<file path="src/rtl/multicycle_ctrl.sv">
// Multicycle control FSM for the 8-bit CPU datapath.
// Walks each instruction through FETCH/DECODE/EXEC/MEM/WB over a single
// shared memory port, drives the datapath strobes, counts retired
// instructions and parks in HALT on a HALT or illegal opcode.
module multicycle_ctrl #(
    parameter int CWIDTH = 8
) (
    input  logic              clk,
    input  logic              reset,
    input  logic [3:0]        opcode,
    input  logic [3:0]        funct,
    input  logic              zero,
    input  logic              mem_ready,
    output logic              mem_req,
    output logic              mem_we,
    output logic              iord,
    output logic              ir_we,
    output logic              pc_we,
    output logic              memtoreg,
    output logic              pcsrc,
    output logic              alusrc,
    output logic              regdst,
    output logic              regwrite,
    output logic              jump,
    output logic [3:0]        alucontrol,
    output logic              halted,
    output logic              illegal,
    output logic [CWIDTH-1:0] instret
);

    localparam logic [3:0] OP_RTYPE = 4'b0000;
    localparam logic [3:0] OP_ADDI  = 4'b0001;
    localparam logic [3:0] OP_LW    = 4'b0010;
    localparam logic [3:0] OP_SW    = 4'b0011;
    localparam logic [3:0] OP_BEQ   = 4'b0100;
    localparam logic [3:0] OP_J     = 4'b0101;
    localparam logic [3:0] OP_HALT  = 4'b1111;

    localparam logic [3:0] ALU_ADD  = 4'b0010;
    localparam logic [3:0] ALU_SUB  = 4'b0110;

    typedef enum logic [2:0] {
        S_FETCH,
        S_DECODE,
        S_EXEC,
        S_MEM,
        S_WB,
        S_HALT
    } state_t;

    state_t            state;
    state_t            state_next;
    logic [3:0]        op_q;
    logic [3:0]        funct_q;
    logic              illegal_q;
    logic [CWIDTH-1:0] instret_q;
    logic              retire;
    logic              set_illegal;

    logic              mem_req_c;
    logic              mem_we_c;
    logic              iord_c;
    logic              ir_we_c;
    logic              pc_we_c;
    logic              memtoreg_c;
    logic              pcsrc_c;
    logic              alusrc_c;
    logic              regdst_c;
    logic              regwrite_c;
    logic              jump_c;
    logic [3:0]        alucontrol_c;

    // State register; reset always restarts at FETCH.
    always_ff @(posedge clk or negedge reset) begin
        if (!reset) begin
            state <= S_FETCH;
        end else begin
            state <= state_next;
        end
    end

    // Capture the opcode/funct while the freshly loaded IR is decoded, so
    // later states do not depend on the IR staying untouched.
    always_ff @(posedge clk or negedge reset) begin
        if (!reset) begin
            op_q    <= 4'b0000;
            funct_q <= 4'b0000;
        end else if (state == S_DECODE) begin
            op_q    <= opcode;
            funct_q <= funct;
        end
    end

    // Retired-instruction counter (wraps naturally) and sticky illegal flag.
    always_ff @(posedge clk or negedge reset) begin
        if (!reset) begin
            instret_q <= '0;
            illegal_q <= 1'b0;
        end else begin
            if (retire) begin
                instret_q <= instret_q + CWIDTH'(1);
            end
            if (set_illegal) begin
                illegal_q <= 1'b1;
            end
        end
    end

    // Next-state and strobe decode from the current state and latched opcode.
    always_comb begin
        state_next   = state;
        retire       = 1'b0;
        set_illegal  = 1'b0;
        mem_req_c    = 1'b0;
        mem_we_c     = 1'b0;
        iord_c       = 1'b0;
        ir_we_c      = 1'b0;
        pc_we_c      = 1'b0;
        memtoreg_c   = 1'b0;
        pcsrc_c      = 1'b0;
        alusrc_c     = 1'b0;
        regdst_c     = 1'b0;
        regwrite_c   = 1'b0;
        jump_c       = 1'b0;
        alucontrol_c = 4'b0000;

        case (state)
            S_FETCH: begin
                mem_req_c = 1'b1;
                if (mem_ready) begin
                    ir_we_c    = 1'b1;
                    pc_we_c    = 1'b1;
                    state_next = S_DECODE;
                end
            end

            S_DECODE: begin
                case (opcode)
                    OP_J: begin
                        pc_we_c    = 1'b1;
                        jump_c     = 1'b1;
                        retire     = 1'b1;
                        state_next = S_FETCH;
                    end
                    OP_HALT: begin
                        state_next = S_HALT;
                    end
                    OP_RTYPE, OP_ADDI, OP_LW, OP_SW, OP_BEQ: begin
                        state_next = S_EXEC;
                    end
                    default: begin
                        set_illegal = 1'b1;
                        state_next  = S_HALT;
                    end
                endcase
            end

            S_EXEC: begin
                case (op_q)
                    OP_RTYPE: begin
                        alucontrol_c = funct_q;
                        alusrc_c     = 1'b1;
                        state_next   = S_WB;
                    end
                    OP_ADDI: begin
                        alucontrol_c = ALU_ADD;
                        state_next   = S_WB;
                    end
                    OP_LW, OP_SW: begin
                        alucontrol_c = ALU_ADD;
                        state_next   = S_MEM;
                    end
                    OP_BEQ: begin
                        alucontrol_c = ALU_SUB;
                        alusrc_c     = 1'b1;
                        pcsrc_c      = 1'b1;
                        pc_we_c      = zero;
                        retire       = 1'b1;
                        state_next   = S_FETCH;
                    end
                    default: begin
                        state_next = S_HALT;
                    end
                endcase
            end

            S_MEM: begin
                mem_req_c = 1'b1;
                iord_c    = 1'b1;
                mem_we_c  = (op_q == OP_SW);
                if (mem_ready) begin
                    if (op_q == OP_LW) begin
                        state_next = S_WB;
                    end else begin
                        retire     = 1'b1;
                        state_next = S_FETCH;
                    end
                end
            end

            S_WB: begin
                regwrite_c = 1'b1;
                memtoreg_c = (op_q != OP_LW);
                regdst_c   = (op_q == OP_RTYPE);
                retire     = 1'b1;
                state_next = S_FETCH;
            end

            S_HALT: begin
                state_next = S_HALT;
            end

            default: begin
                state_next = S_FETCH;
            end
        endcase
    end

    // Every strobe is gated by reset so an asserted reset silences the
    // datapath and the memory port immediately, without a clock edge.
    assign mem_req    = reset & mem_req_c;
    assign mem_we     = reset & mem_we_c;
    assign iord       = reset & iord_c;
    assign ir_we      = reset & ir_we_c;
    assign pc_we      = reset & pc_we_c;
    assign memtoreg   = reset & memtoreg_c;
    assign pcsrc      = reset & pcsrc_c;
    assign alusrc     = reset & alusrc_c;
    assign regdst     = reset & regdst_c;
    assign regwrite   = reset & regwrite_c;
    assign jump       = reset & jump_c;
    assign alucontrol = reset ? alucontrol_c : 4'b0000;
    assign halted     = reset & (state == S_HALT);
    assign illegal    = illegal_q;
    assign instret    = instret_q;

endmodule

</file>
<file path="config.mk">
export PLATFORM = asap7
export DESIGN_NAME = multicycle_ctrl
export DESIGN_NICKNAME = d
export VERILOG_FILES = /design/src/rtl/multicycle_ctrl.sv
export SDC_FILE = /design/constraint.sdc
export NUM_CORES = 1
export LEC_CHECK = 0
export BUFFER_PORTS_ARGS = -buffer_cell BUFx4_ASAP7_75t_R
export CAP_MARGIN = 0
export CORE_MARGIN = 1
export CORE_UTILIZATION = 45
export CORNER = WC
export DETAILED_ROUTE_END_ITERATION = 10
export GPL_TIMING_DRIVEN = 0
export HOLD_SLACK_MARGIN = 15.0
export PLACE_DENSITY = 0.81
export SKIP_CTS_REPAIR_TIMING = 1
export SLEW_MARGIN = 25
export SYNTH_ARGS = -nofsm -noshare
export SYNTH_HDL_FRONTEND = slang
export SYNTH_SLANG_ARGS = --single-unit
</file>
<file path="constraint.sdc">
# times in ps, capacitances in fF
create_clock -name clk -period 520 [get_ports clk]
set_input_delay 104 -clock clk [delete_from_list [all_inputs] [get_ports clk]]
set_output_delay 104 -clock clk [all_outputs]
set_load 10 [all_outputs]
</file>
==> impl_metrics.env, run 1 <==
export IMPL_vdd_ir_drop_worst_v=0.00362
export IMPL_synth_async_reset_ratio_pct=100
export IMPL_cts_tree="done"
export IMPL_fmaxAchievable_ghz=1.90
export IMPL_finalMaxSlewViolations=0
export IMPL_cts_buffers=3
export IMPL_layout_setup_ws_ps=-7.49
export IMPL_vias=1447
export IMPL_r2r_start="state[0]$_DFFE_PN0P_"
export IMPL_p_per_area_nw_per_um2=9140
export IMPL_grt_pass1_vias=1342
export IMPL_die_height_um=8.35
export IMPL_startpoint_type="register"
export IMPL_drtIter0Drc=7
export IMPL_critPathRequiredTime_ps=416
export IMPL_start_util_pct=46.2
export IMPL_crit_family="simple AND/OR/NAND/NOR gates"
export IMPL_ys_ff_latch=20
export IMPL_drive_gt1_share_pct=48.8
export IMPL_ys_flop_type="DFFASRHQNx1"
export IMPL_io_buffer_count=36
export IMPL_status="finished, violations left"
export IMPL_ys_seq_area_share_pct=41.8
export IMPL_pin_count=37
export IMPL_fill_cells=212
export IMPL_cp_common_cell="AND4x2"
export IMPL_post_drt_wl_per_cell_um=1.53
export IMPL_cts_sinks=20
export IMPL_root_buffer="BUFx2"
export IMPL_cp_slowest_cell="DFFASRHQNx1"
export IMPL_avgViaCountPerCell=5.67
export IMPL_internal_power_mw=0.129
export IMPL_comb_power_share_pct=62.9
export IMPL_dpl_cell_area_um2=24.0
export IMPL_drtPass1Iterations=3
export IMPL_syn_to_final_growth_pct=44.1
export IMPL_crit_start="state[0]$_DFFE_PN0P_"
export IMPL_rsz0062_at_grt="true"
export IMPL_grt_pass1_wl_um=613
export IMPL_nets=222
export IMPL_synth_cell_types=27
export IMPL_fin_area_um2=26.1
export IMPL_switching_share_pct=46.0
export IMPL_p_leak_nw=345
export IMPL_finalPower_mw=0.239
export IMPL_crit_arrival_ps=423
export IMPL_htree_levels=1
export IMPL_clkTransAtPathRegs_ps=58
export IMPL_dp_hpwl_um=292
export IMPL_slew_headroom_pct=73.1
export IMPL_worstPathCellList="INVx4 -> AND4x2 -> AND4x2 -> OR3x1 -> AND2x2 -> BUFx6f"
export IMPL_die_x_um=8.35
export IMPL_hold_class="primary input to async pin"
export IMPL_synth_area_um2=18.1
export IMPL_crit_buf_inv=2
export IMPL_violations="negative setup slack"
export IMPL_seq_power_share_pct=30.0
export IMPL_fin_crit_sh_pct=101
export IMPL_antenna_left=0
export IMPL_layout_commonest_cell="BUFx4"
export IMPL_tightest_slew_ps=86.1
export IMPL_min_period_ps=527
export IMPL_coreArea_um2=39.2
export IMPL_clock_path_buffers=2
export IMPL_switchingPower_mw=0.110
export IMPL_finalClockSkew_ps=6.32
export IMPL_end_kind="output pin"
export IMPL_insertion_delay_ps=71
export IMPL_slowest_delay_ps=125
export IMPL_gr_usage_all_layers_pct=7.06
export IMPL_wl_um=391
export IMPL_rows=23
export IMPL_path_max_fanout=3
export IMPL_grt_overflow=0
export IMPL_postSynthCellCount=134
export IMPL_yosys_warnings=1
export IMPL_finalHoldViolCount=0
export IMPL_avgSynthCellArea_um2=0.135
export IMPL_die_area_um2=69.7
export IMPL_final_cell_mix="BUFx4 (25), BUFx2 (20), DFFASRHQNx1 (20), TIEHIx1 (20)"
export IMPL_n_antenna_cell=0
export IMPL_place_ws_ps=18.8
export IMPL_grt_max_degree=22
export IMPL_clock_power_share_pct=7.1
export IMPL_maxCapViolations=0
export IMPL_setup_viol=1
export IMPL_drc_errors=0
export IMPL_place_congestion=0.502
export IMPL_crit_type="register to output pin"
[synth_stat cells (3+ instances only)]
library cell | n | area (um^2)
AND3x1 | 11 | 0.962
AO21x1 | 9 | 0.787
DFFASRHQNx1 | 20 | 7.58
NOR2x1 | 9 | 0.787
XNOR2x1 | 4 | 0.700
OR3x1 | 8 | 0.700
OR4x1 | 3 | 0.306
BUFx2 | 4 | 0.292
OA21x2 | 5 | 0.510
INVx1 | 19 | 0.831
XNOR2x2 | 3 | 0.481
AND4x2 | 5 | 0.583
AND2x2 | 18 | 1.57
[layout make-up]
class	instances	area, um^2	share of cell area (%)
tie	20	0.875	3.35
sequential	20	7.58	29.0
buffer	4	0.365	1.39
tap	46	1.34	5.13
clock inverter	1	0.0729	0.279
timing repair buffer	53	5.32	20.4
multi-input combinational	87	9.37	35.9
clock buffer	3	0.219	0.837
inverter	21	0.991	3.79
[worst register-to-register path: cells and delay by family (launching register included)]
family	cells	stage delay (ps)
xor gates and xnor gates	1	24
DFF	1	125
and+or+nand+nor	4	224
buffers and inverters	2	60
[layer usage]
metal | part of all wire [%] | GRT usage [%] | wire, um | vias up
M5 | 4.9 | 3.30 | 19 | 0
M1 | - | - | - | 559
M6 | 0 | 0 | 0 | 0
M3 | 52 | 14.7 | 205 | 95
M4 | 7.9 | 1.69 | 31 | 26
M7 | 0 | 0 | 0 | -
M2 | 34 | 14.8 | 133 | 767
[sequential cells by signal (all words and copies together) (netlist names)]
signal   count
instret      8
funct_q      4
op_q         4
state        3
illegal      1
[power by group through the flow]
stage	logic, mW	clock network, mW	registers, mW
floorplan	0.107	0	0.0717
global placement	0.130	0	0.0731
detailed placement	0.132	0	0.0737
CTS	0.133	0.0171	0.0725
global route	0.156	0.0180	0.0729
finish	0.150	0.0170	0.0716
[final timing paths]
path                                                to  slack, ps  cells past startpoint
worst min-delay path            instret[7]$_DFFE_PN0P_         30                      1
worst min register to register     op_q[3]$_DFFE_PN0P_         91                      1
worst max register to register  instret[3]$_DFFE_PN0P_         60                      7
worst max-delay path                             pc_we         -7                      6
max in group asynchronous         state[0]$_DFFE_PN0P_        456                      1
min in group clk                funct_q[3]$_DFFE_PN0P_         65                      2
[logic make-up (layout without fill, tap and decap cells)]
family | Yosys count | in the layout | share of synthesized area, %
buffers and inverters | 26 | 82 | 7.80
AOI/OAI and AO/OA | 19 | 19 | 10.8
other | 1 | 20 | 0.241
and+or+nand+nor | 60 | 60 | 32.0
DFF | 20 | 20 | 41.8
xor gates and xnor gates | 8 | 8 | 7.40
[metrics by stage]
stage	hold slack, ps	instances	util, %	setup TNS [ps]
6_report	30.4	255	66.6	-7.49
5_1_grt	28.5	255	66.6	-34.6
4_1_cts	31.8	239	61.9	-241
3_5_place_dp	93.2	235	61.1	0
3_3_place_gp	91.9	235	61.1	0
2_1_floorplan	75.8	153	-	0
(Power assumes the default switching activity.)
==> inputs of run 2 (changes only) <==
--- a/config.mk
+++ b/config.mk
@@ -11,7 +11,6 @@
 export CORE_UTILIZATION = 45
 export CORNER = WC
 export DETAILED_ROUTE_END_ITERATION = 10
-export GPL_TIMING_DRIVEN = 0
 export HOLD_SLACK_MARGIN = 15.0
 export PLACE_DENSITY = 0.81
 export SKIP_CTS_REPAIR_TIMING = 1
==> impl_metrics.env, run 2 (same netlist as run 1, synthesis figures left out) <==
export IMPL_finalMaxSlewViolations=0
export IMPL_syn_to_final_growth_pct=35.8
export IMPL_final_cell_mix="BUFx4 (27), DFFASRHQNx1 (20), TIEHIx1 (20)"
export IMPL_startpoint_type="register"
export IMPL_finalClockSkew_ps=5.99
export IMPL_min_period_ps=530
export IMPL_slowest_delay_ps=119
export IMPL_n_antenna_cell=0
export IMPL_fmaxAchievable_ghz=1.89
export IMPL_comb_power_share_pct=61.1
export IMPL_setup_viol=3
export IMPL_drive_gt1_share_pct=44.3
export IMPL_r2r_setup_slack_ps=60
export IMPL_path_max_fanout=5
export IMPL_place_congestion=0.506
export IMPL_antenna_left=0
export IMPL_wl_m2_um=127
export IMPL_die_x_um=8.35
export IMPL_grt_max_degree=30
export IMPL_drtIter0Drc=41
export IMPL_cts_sinks=20
export IMPL_internal_power_mw=0.118
export IMPL_clock_power_share_pct=6.9
export IMPL_grt_pass1_wl_um=605
export IMPL_place_ws_ps=34.6
export IMPL_wl_um=383
export IMPL_hold_class="primary input to async pin"
export IMPL_reg2reg_depth=7
export IMPL_clkTransAtPathRegs_ps=53
export IMPL_critPathRequiredTime_ps=416
export IMPL_drc_errors=0
export IMPL_finalHoldViolCount=0
export IMPL_grt_pass1_vias=1323
export IMPL_crit_arrival_ps=426
export IMPL_insertion_delay_ps=70
export IMPL_m3_length_um=196
export IMPL_io_buffer_count=36
export IMPL_coreArea_um2=39.2
export IMPL_switchingPower_mw=0.106
export IMPL_p_per_area_nw_per_um2=9100
export IMPL_clock_path_buffers=2
export IMPL_post_drt_wl_per_cell_um=1.61
export IMPL_r2r_start="state[0]$_DFFE_PN0P_"
export IMPL_start_util_pct=46.2
export IMPL_fin_cells=238
export IMPL_crit_start="state[0]$_DFFE_PN0P_"
export IMPL_drtPass1Iterations=2
export IMPL_cts_tree="done"
export IMPL_maxCapViolations=0
export IMPL_die_height_um=8.35
export IMPL_slew_headroom_pct=55.7
export IMPL_layout_setup_ws_ps=-9.68
export IMPL_r2r_end="instret[3]$_DFFE_PN0P_"
export IMPL_status="finished, violations left"
export IMPL_end_kind="output pin"
export IMPL_cp_common_cell="AND4x2"
export IMPL_wl_m4_um=39
export IMPL_violations="negative setup slack"
export IMPL_dp_hpwl_um=291
export IMPL_worstPathCellList="INVx4 -> AND4x2 -> AND4x2 -> OR3x1 -> AND2x2 -> BUFx6f"
export IMPL_p_leak_nw=316
export IMPL_rsz0062_at_grt="true"
export IMPL_vdd_ir_drop_worst_v=0.00314
export IMPL_switching_share_pct=47.4
export IMPL_vias=1413
export IMPL_cp_slowest_cell="DFFASRHQNx1"
export IMPL_htree_levels=1
export IMPL_tightest_slew_ps=142
export IMPL_root_buffer="BUFx2"
export IMPL_pin_count=37
export IMPL_crit_type="register to output pin"
export IMPL_cts_buffers=3
export IMPL_dpl_cell_count=233
export IMPL_die_area_um2=69.7
export IMPL_gr_usage_all_layers_pct=6.90
export IMPL_post_route_util_pct=62.8
export IMPL_layout_commonest_cell="BUFx4"
export IMPL_largest_reg_flops=8
export IMPL_grt_overflow=0
export IMPL_nets=206
export IMPL_fin_crit_sh_pct=102
export IMPL_finalPower_mw=0.224
export IMPL_seq_power_share_pct=32.0
export IMPL_rows=23
export IMPL_avgViaCountPerCell=5.94
run 2: cell count changes in the layout (fill, tap and decap cells not counted), sizes merged:
cell | before | now
BUF | 60 | 44
INV | 22 | 21
run 2: routing by layer:
layer | global-route usage [%] | vias to the layer above | share of wire [%]
M1 | - | 529 | -
M2 | 14.2 | 755 | 33
M3 | 14.6 | 104 | 51
M4 | 2.30 | 25 | 10
M5 | 2.54 | 0 | 5.2
M6 | 0 | 0 | 0
M7 | 0 | - | 0
run 2: worst max-delay path by stage:
stage             end  cells past startpoint  slack, ps
6_report        pc_we                      6        -10
2_1_floorplan  mem_we                      4         38
4_1_cts         pc_we                      6        -24
3_3_place_gp    pc_we                      7         36
5_1_grt        regdst                      4        -22
3_5_place_dp    pc_we                      7         35
run 2: power groups by stage:
stage	registers (mW)	logic [mW]	clock network, mW
after floorplan	0.0717	0.107	0
after global placement	0.0726	0.130	0
after detailed placement	0.0731	0.132	0
after CTS	0.0719	0.133	0.0154
after global routing	0.0728	0.142	0.0166
final	0.0717	0.137	0.0155
run 2: cell type report:
class | instances | area [um^2]
clock buffers | 3 | 0.219
well taps | 46 | 1.34
flip-flops and latches | 20 | 7.58
tie cells | 20 | 0.875
repair buffers | 41 | 4.36
inverters | 21 | 0.977
multi-input cells | 87 | 9.29
fillers | 218 | 14.6
run 2: stage by stage:
stage | hold slack, ps | TNS (ps) | instance area (um^2)
after CTS | 40.2 | -97.2 | 24.0
after floorplan | 75.8 | 0 | 19.0
after global routing | 36.3 | -62.0 | 24.6
after detailed placement | 94.1 | 0 | 23.8
after global placement | 94.8 | 0 | 23.8
final | 37.5 | -24.2 | 24.6
run 2: worst max-delay path, delay by kind of cell (launching register included):
kind	cells	cell delay [ps]
DFF	1	119
and+or+nand+nor	4	177
buffers and inverters	2	58
==> inputs of run 3 (changes only) <==
--- a/config.mk
+++ b/config.mk
@@ -8,11 +8,11 @@
 export BUFFER_PORTS_ARGS = -buffer_cell BUFx4_ASAP7_75t_R
 export CAP_MARGIN = 0
 export CORE_MARGIN = 1
-export CORE_UTILIZATION = 45
+export CORE_UTILIZATION = 50
 export CORNER = WC
 export DETAILED_ROUTE_END_ITERATION = 10
 export HOLD_SLACK_MARGIN = 15.0
-export PLACE_DENSITY = 0.81
+export PLACE_DENSITY = 0.88
 export SKIP_CTS_REPAIR_TIMING = 1
 export SLEW_MARGIN = 25
 export SYNTH_ARGS = -nofsm -noshare
==> impl_metrics.env, run 3 (same netlist as run 1, synthesis figures left out) <==
export IMPL_start_util_pct=50.9
export IMPL_die_area_um2=64.4
export IMPL_dpl_cell_area_um2=23.7
export IMPL_cts_sinks=20
export IMPL_io_buffer_count=36
export IMPL_vdd_ir_drop_worst_v=0.00243
export IMPL_fill_cells=193
export IMPL_hold_class="primary input to async pin"
export IMPL_worstPathCellList="INVx4 -> AND4x2 -> AND4x2 -> OR3x1 -> AND2x2 -> BUFx6f"
export IMPL_rows=22
export IMPL_nets=209
export IMPL_grt_pass1_wl_um=562
export IMPL_largest_reg_flops=8
export IMPL_clock_path_buffers=2
export IMPL_switchingPower_mw=0.104
export IMPL_violations="negative setup slack"
export IMPL_seq_power_share_pct=31.2
export IMPL_fin_crit_sh_pct=100
export IMPL_crit_buf_inv=2
export IMPL_cp_slowest_cell="DFFASRHQNx1"
export IMPL_fmaxAchievable_ghz=1.92
export IMPL_slowest_delay_ps=120
export IMPL_final_cell_mix="BUFx4 (32), DFFASRHQNx1 (20), TIEHIx1 (20)"
export IMPL_drive_gt1_share_pct=44.4
export IMPL_finalSetupTns_ps=-1.61
export IMPL_finalClockSkew_ps=7.44
export IMPL_maxCapViolations=0
export IMPL_htree_levels=1
export IMPL_cts_tree="done"
export IMPL_avgViaCountPerCell=5.59
export IMPL_wl_um=341
export IMPL_critPathRequiredTime_ps=416
export IMPL_p_per_area_nw_per_um2=9270
export IMPL_layout_commonest_cell="BUFx4"
export IMPL_setup_viol=1
export IMPL_drtPass1Iterations=2
export IMPL_n_antenna_cell=0
export IMPL_status="finished, violations left"
export IMPL_grtUsagem3_pct=13.0
export IMPL_wl_m4_um=33
export IMPL_comb_power_share_pct=60.1
export IMPL_root_buffer="BUFx2"
export IMPL_crit_arrival_ps=418
export IMPL_crit_type="register to output pin"
export IMPL_layout_setup_ws_ps=-1.61
export IMPL_antenna_left=0
export IMPL_drc_errors=0
export IMPL_cts_buffers=3
export IMPL_grt_max_degree=30
export IMPL_m3_length_um=170
export IMPL_vias=1342
export IMPL_place_congestion=0.505
export IMPL_die_x_um=8.02
export IMPL_dp_hpwl_um=275
export IMPL_cp_common_cell="AND4x2"
export IMPL_drtIter0Drc=47
export IMPL_crit_family="simple AND/OR/NAND/NOR gates"
export IMPL_grt_overflow=0
export IMPL_finalMaxSlewViolations=0
export IMPL_m2_usage_pct=14.2
export IMPL_gr_max_usage_layer="M2"
export IMPL_coreArea_um2=35.6
export IMPL_min_period_ps=522
export IMPL_wl_m2_um=124
export IMPL_grt_pass1_vias=1284
export IMPL_end_kind="output pin"
export IMPL_fin_area_um2=24.6
export IMPL_tightest_slew_ps=138
export IMPL_p_leak_nw=309
export IMPL_die_height_um=8.02
export IMPL_clock_power_share_pct=8.8
export IMPL_post_drt_wl_per_cell_um=1.42
export IMPL_syn_to_final_growth_pct=35.7
export IMPL_gr_usage_all_layers_pct=6.67
export IMPL_path_max_fanout=4
export IMPL_pin_count=37
export IMPL_insertion_delay_ps=68
export IMPL_internal_power_mw=0.124
export IMPL_startpoint_type="register"
export IMPL_switching_share_pct=45.7
export IMPL_slew_headroom_pct=56.9
export IMPL_clkTransAtPathRegs_ps=52
export IMPL_finalHoldViolCount=0
export IMPL_grtUsagem4_pct=3.02
export IMPL_rsz0062_at_grt="true"
run 3: cell types whose count changed in the layout (fill, tap and decap cells not counted), sizes merged:
cell,before,now
BUF,44,48
run 3: path summary, 6_finish.rpt:
kind / startpoint / end / slack [ps] / cells after the start
worst max-delay path: state[0]$_DFFE_PN0P_ / pc_we / -2 / 6
worst min-delay path: reset / state[0]$_DFFE_PN0P_ / 41 / 1
worst max register to register: state[0]$_DFFE_PN0P_ / instret[3]$_DFFE_PN0P_ / 76 / 7
worst min register to register: op_q[3]$_DFFE_PN0P_ / op_q[3]$_DFFE_PN0P_ / 96 / 1
max in group asynchronous: reset / instret[7]$_DFFE_PN0P_ / 445 / 1
min in group clk: funct[0] / funct_q[0]$_DFFE_PN0P_ / 72 / 2
run 3: cell type report:
type / instances / area, um^2 / share of cell area, %
multi-input cells: 87 / 9.10 / 37.0
flip-flops and latches: 20 / 7.58 / 30.8
repair buffers: 44 / 4.39 / 17.8
well taps: 44 / 1.28 / 5.21
inverters: 21 / 0.991 / 4.03
tie cells: 20 / 0.875 / 3.55
clock buffers: 4 / 0.394 / 1.60
run 3: through the flow:
| stage | total power [mW] | setup WS [ps] | utilization, % | std cells | hold slack [ps] |
|---|---|---|---|---|---|
| 2_1_floorplan | 0.178 | 37.6 | - | 153 | 75.8 |
| 3_3_place_gp | 0.202 | 23.8 | 66.6 | 231 | 94.7 |
| 3_5_place_dp | 0.204 | 20.9 | 66.6 | 231 | 98.1 |
| 4_1_cts | 0.224 | -33.9 | 67.7 | 235 | 40.3 |
| 5_1_grt | 0.235 | -13.1 | 69.1 | 240 | 39.0 |
| 6_report | 0.228 | -1.61 | 69.1 | 240 | 41.3 |
run 3: layer usage:
metal,vias to the layer above,part of all wire (%)
M7,-,0
M5,0,3.8
M6,0,0
M3,78,50
M1,533,-
M2,715,36
M4,16,9.7
run 3: power groups by stage:
stage | clock network (mW) | registers, mW | logic (mW)
after detailed placement | 0 | 0.0720 | 0.132
after floorplan | 0 | 0.0717 | 0.107
after CTS | 0.0205 | 0.0710 | 0.133
after global placement | 0 | 0.0715 | 0.131
after global routing | 0.0214 | 0.0724 | 0.142
final | 0.0201 | 0.0711 | 0.137
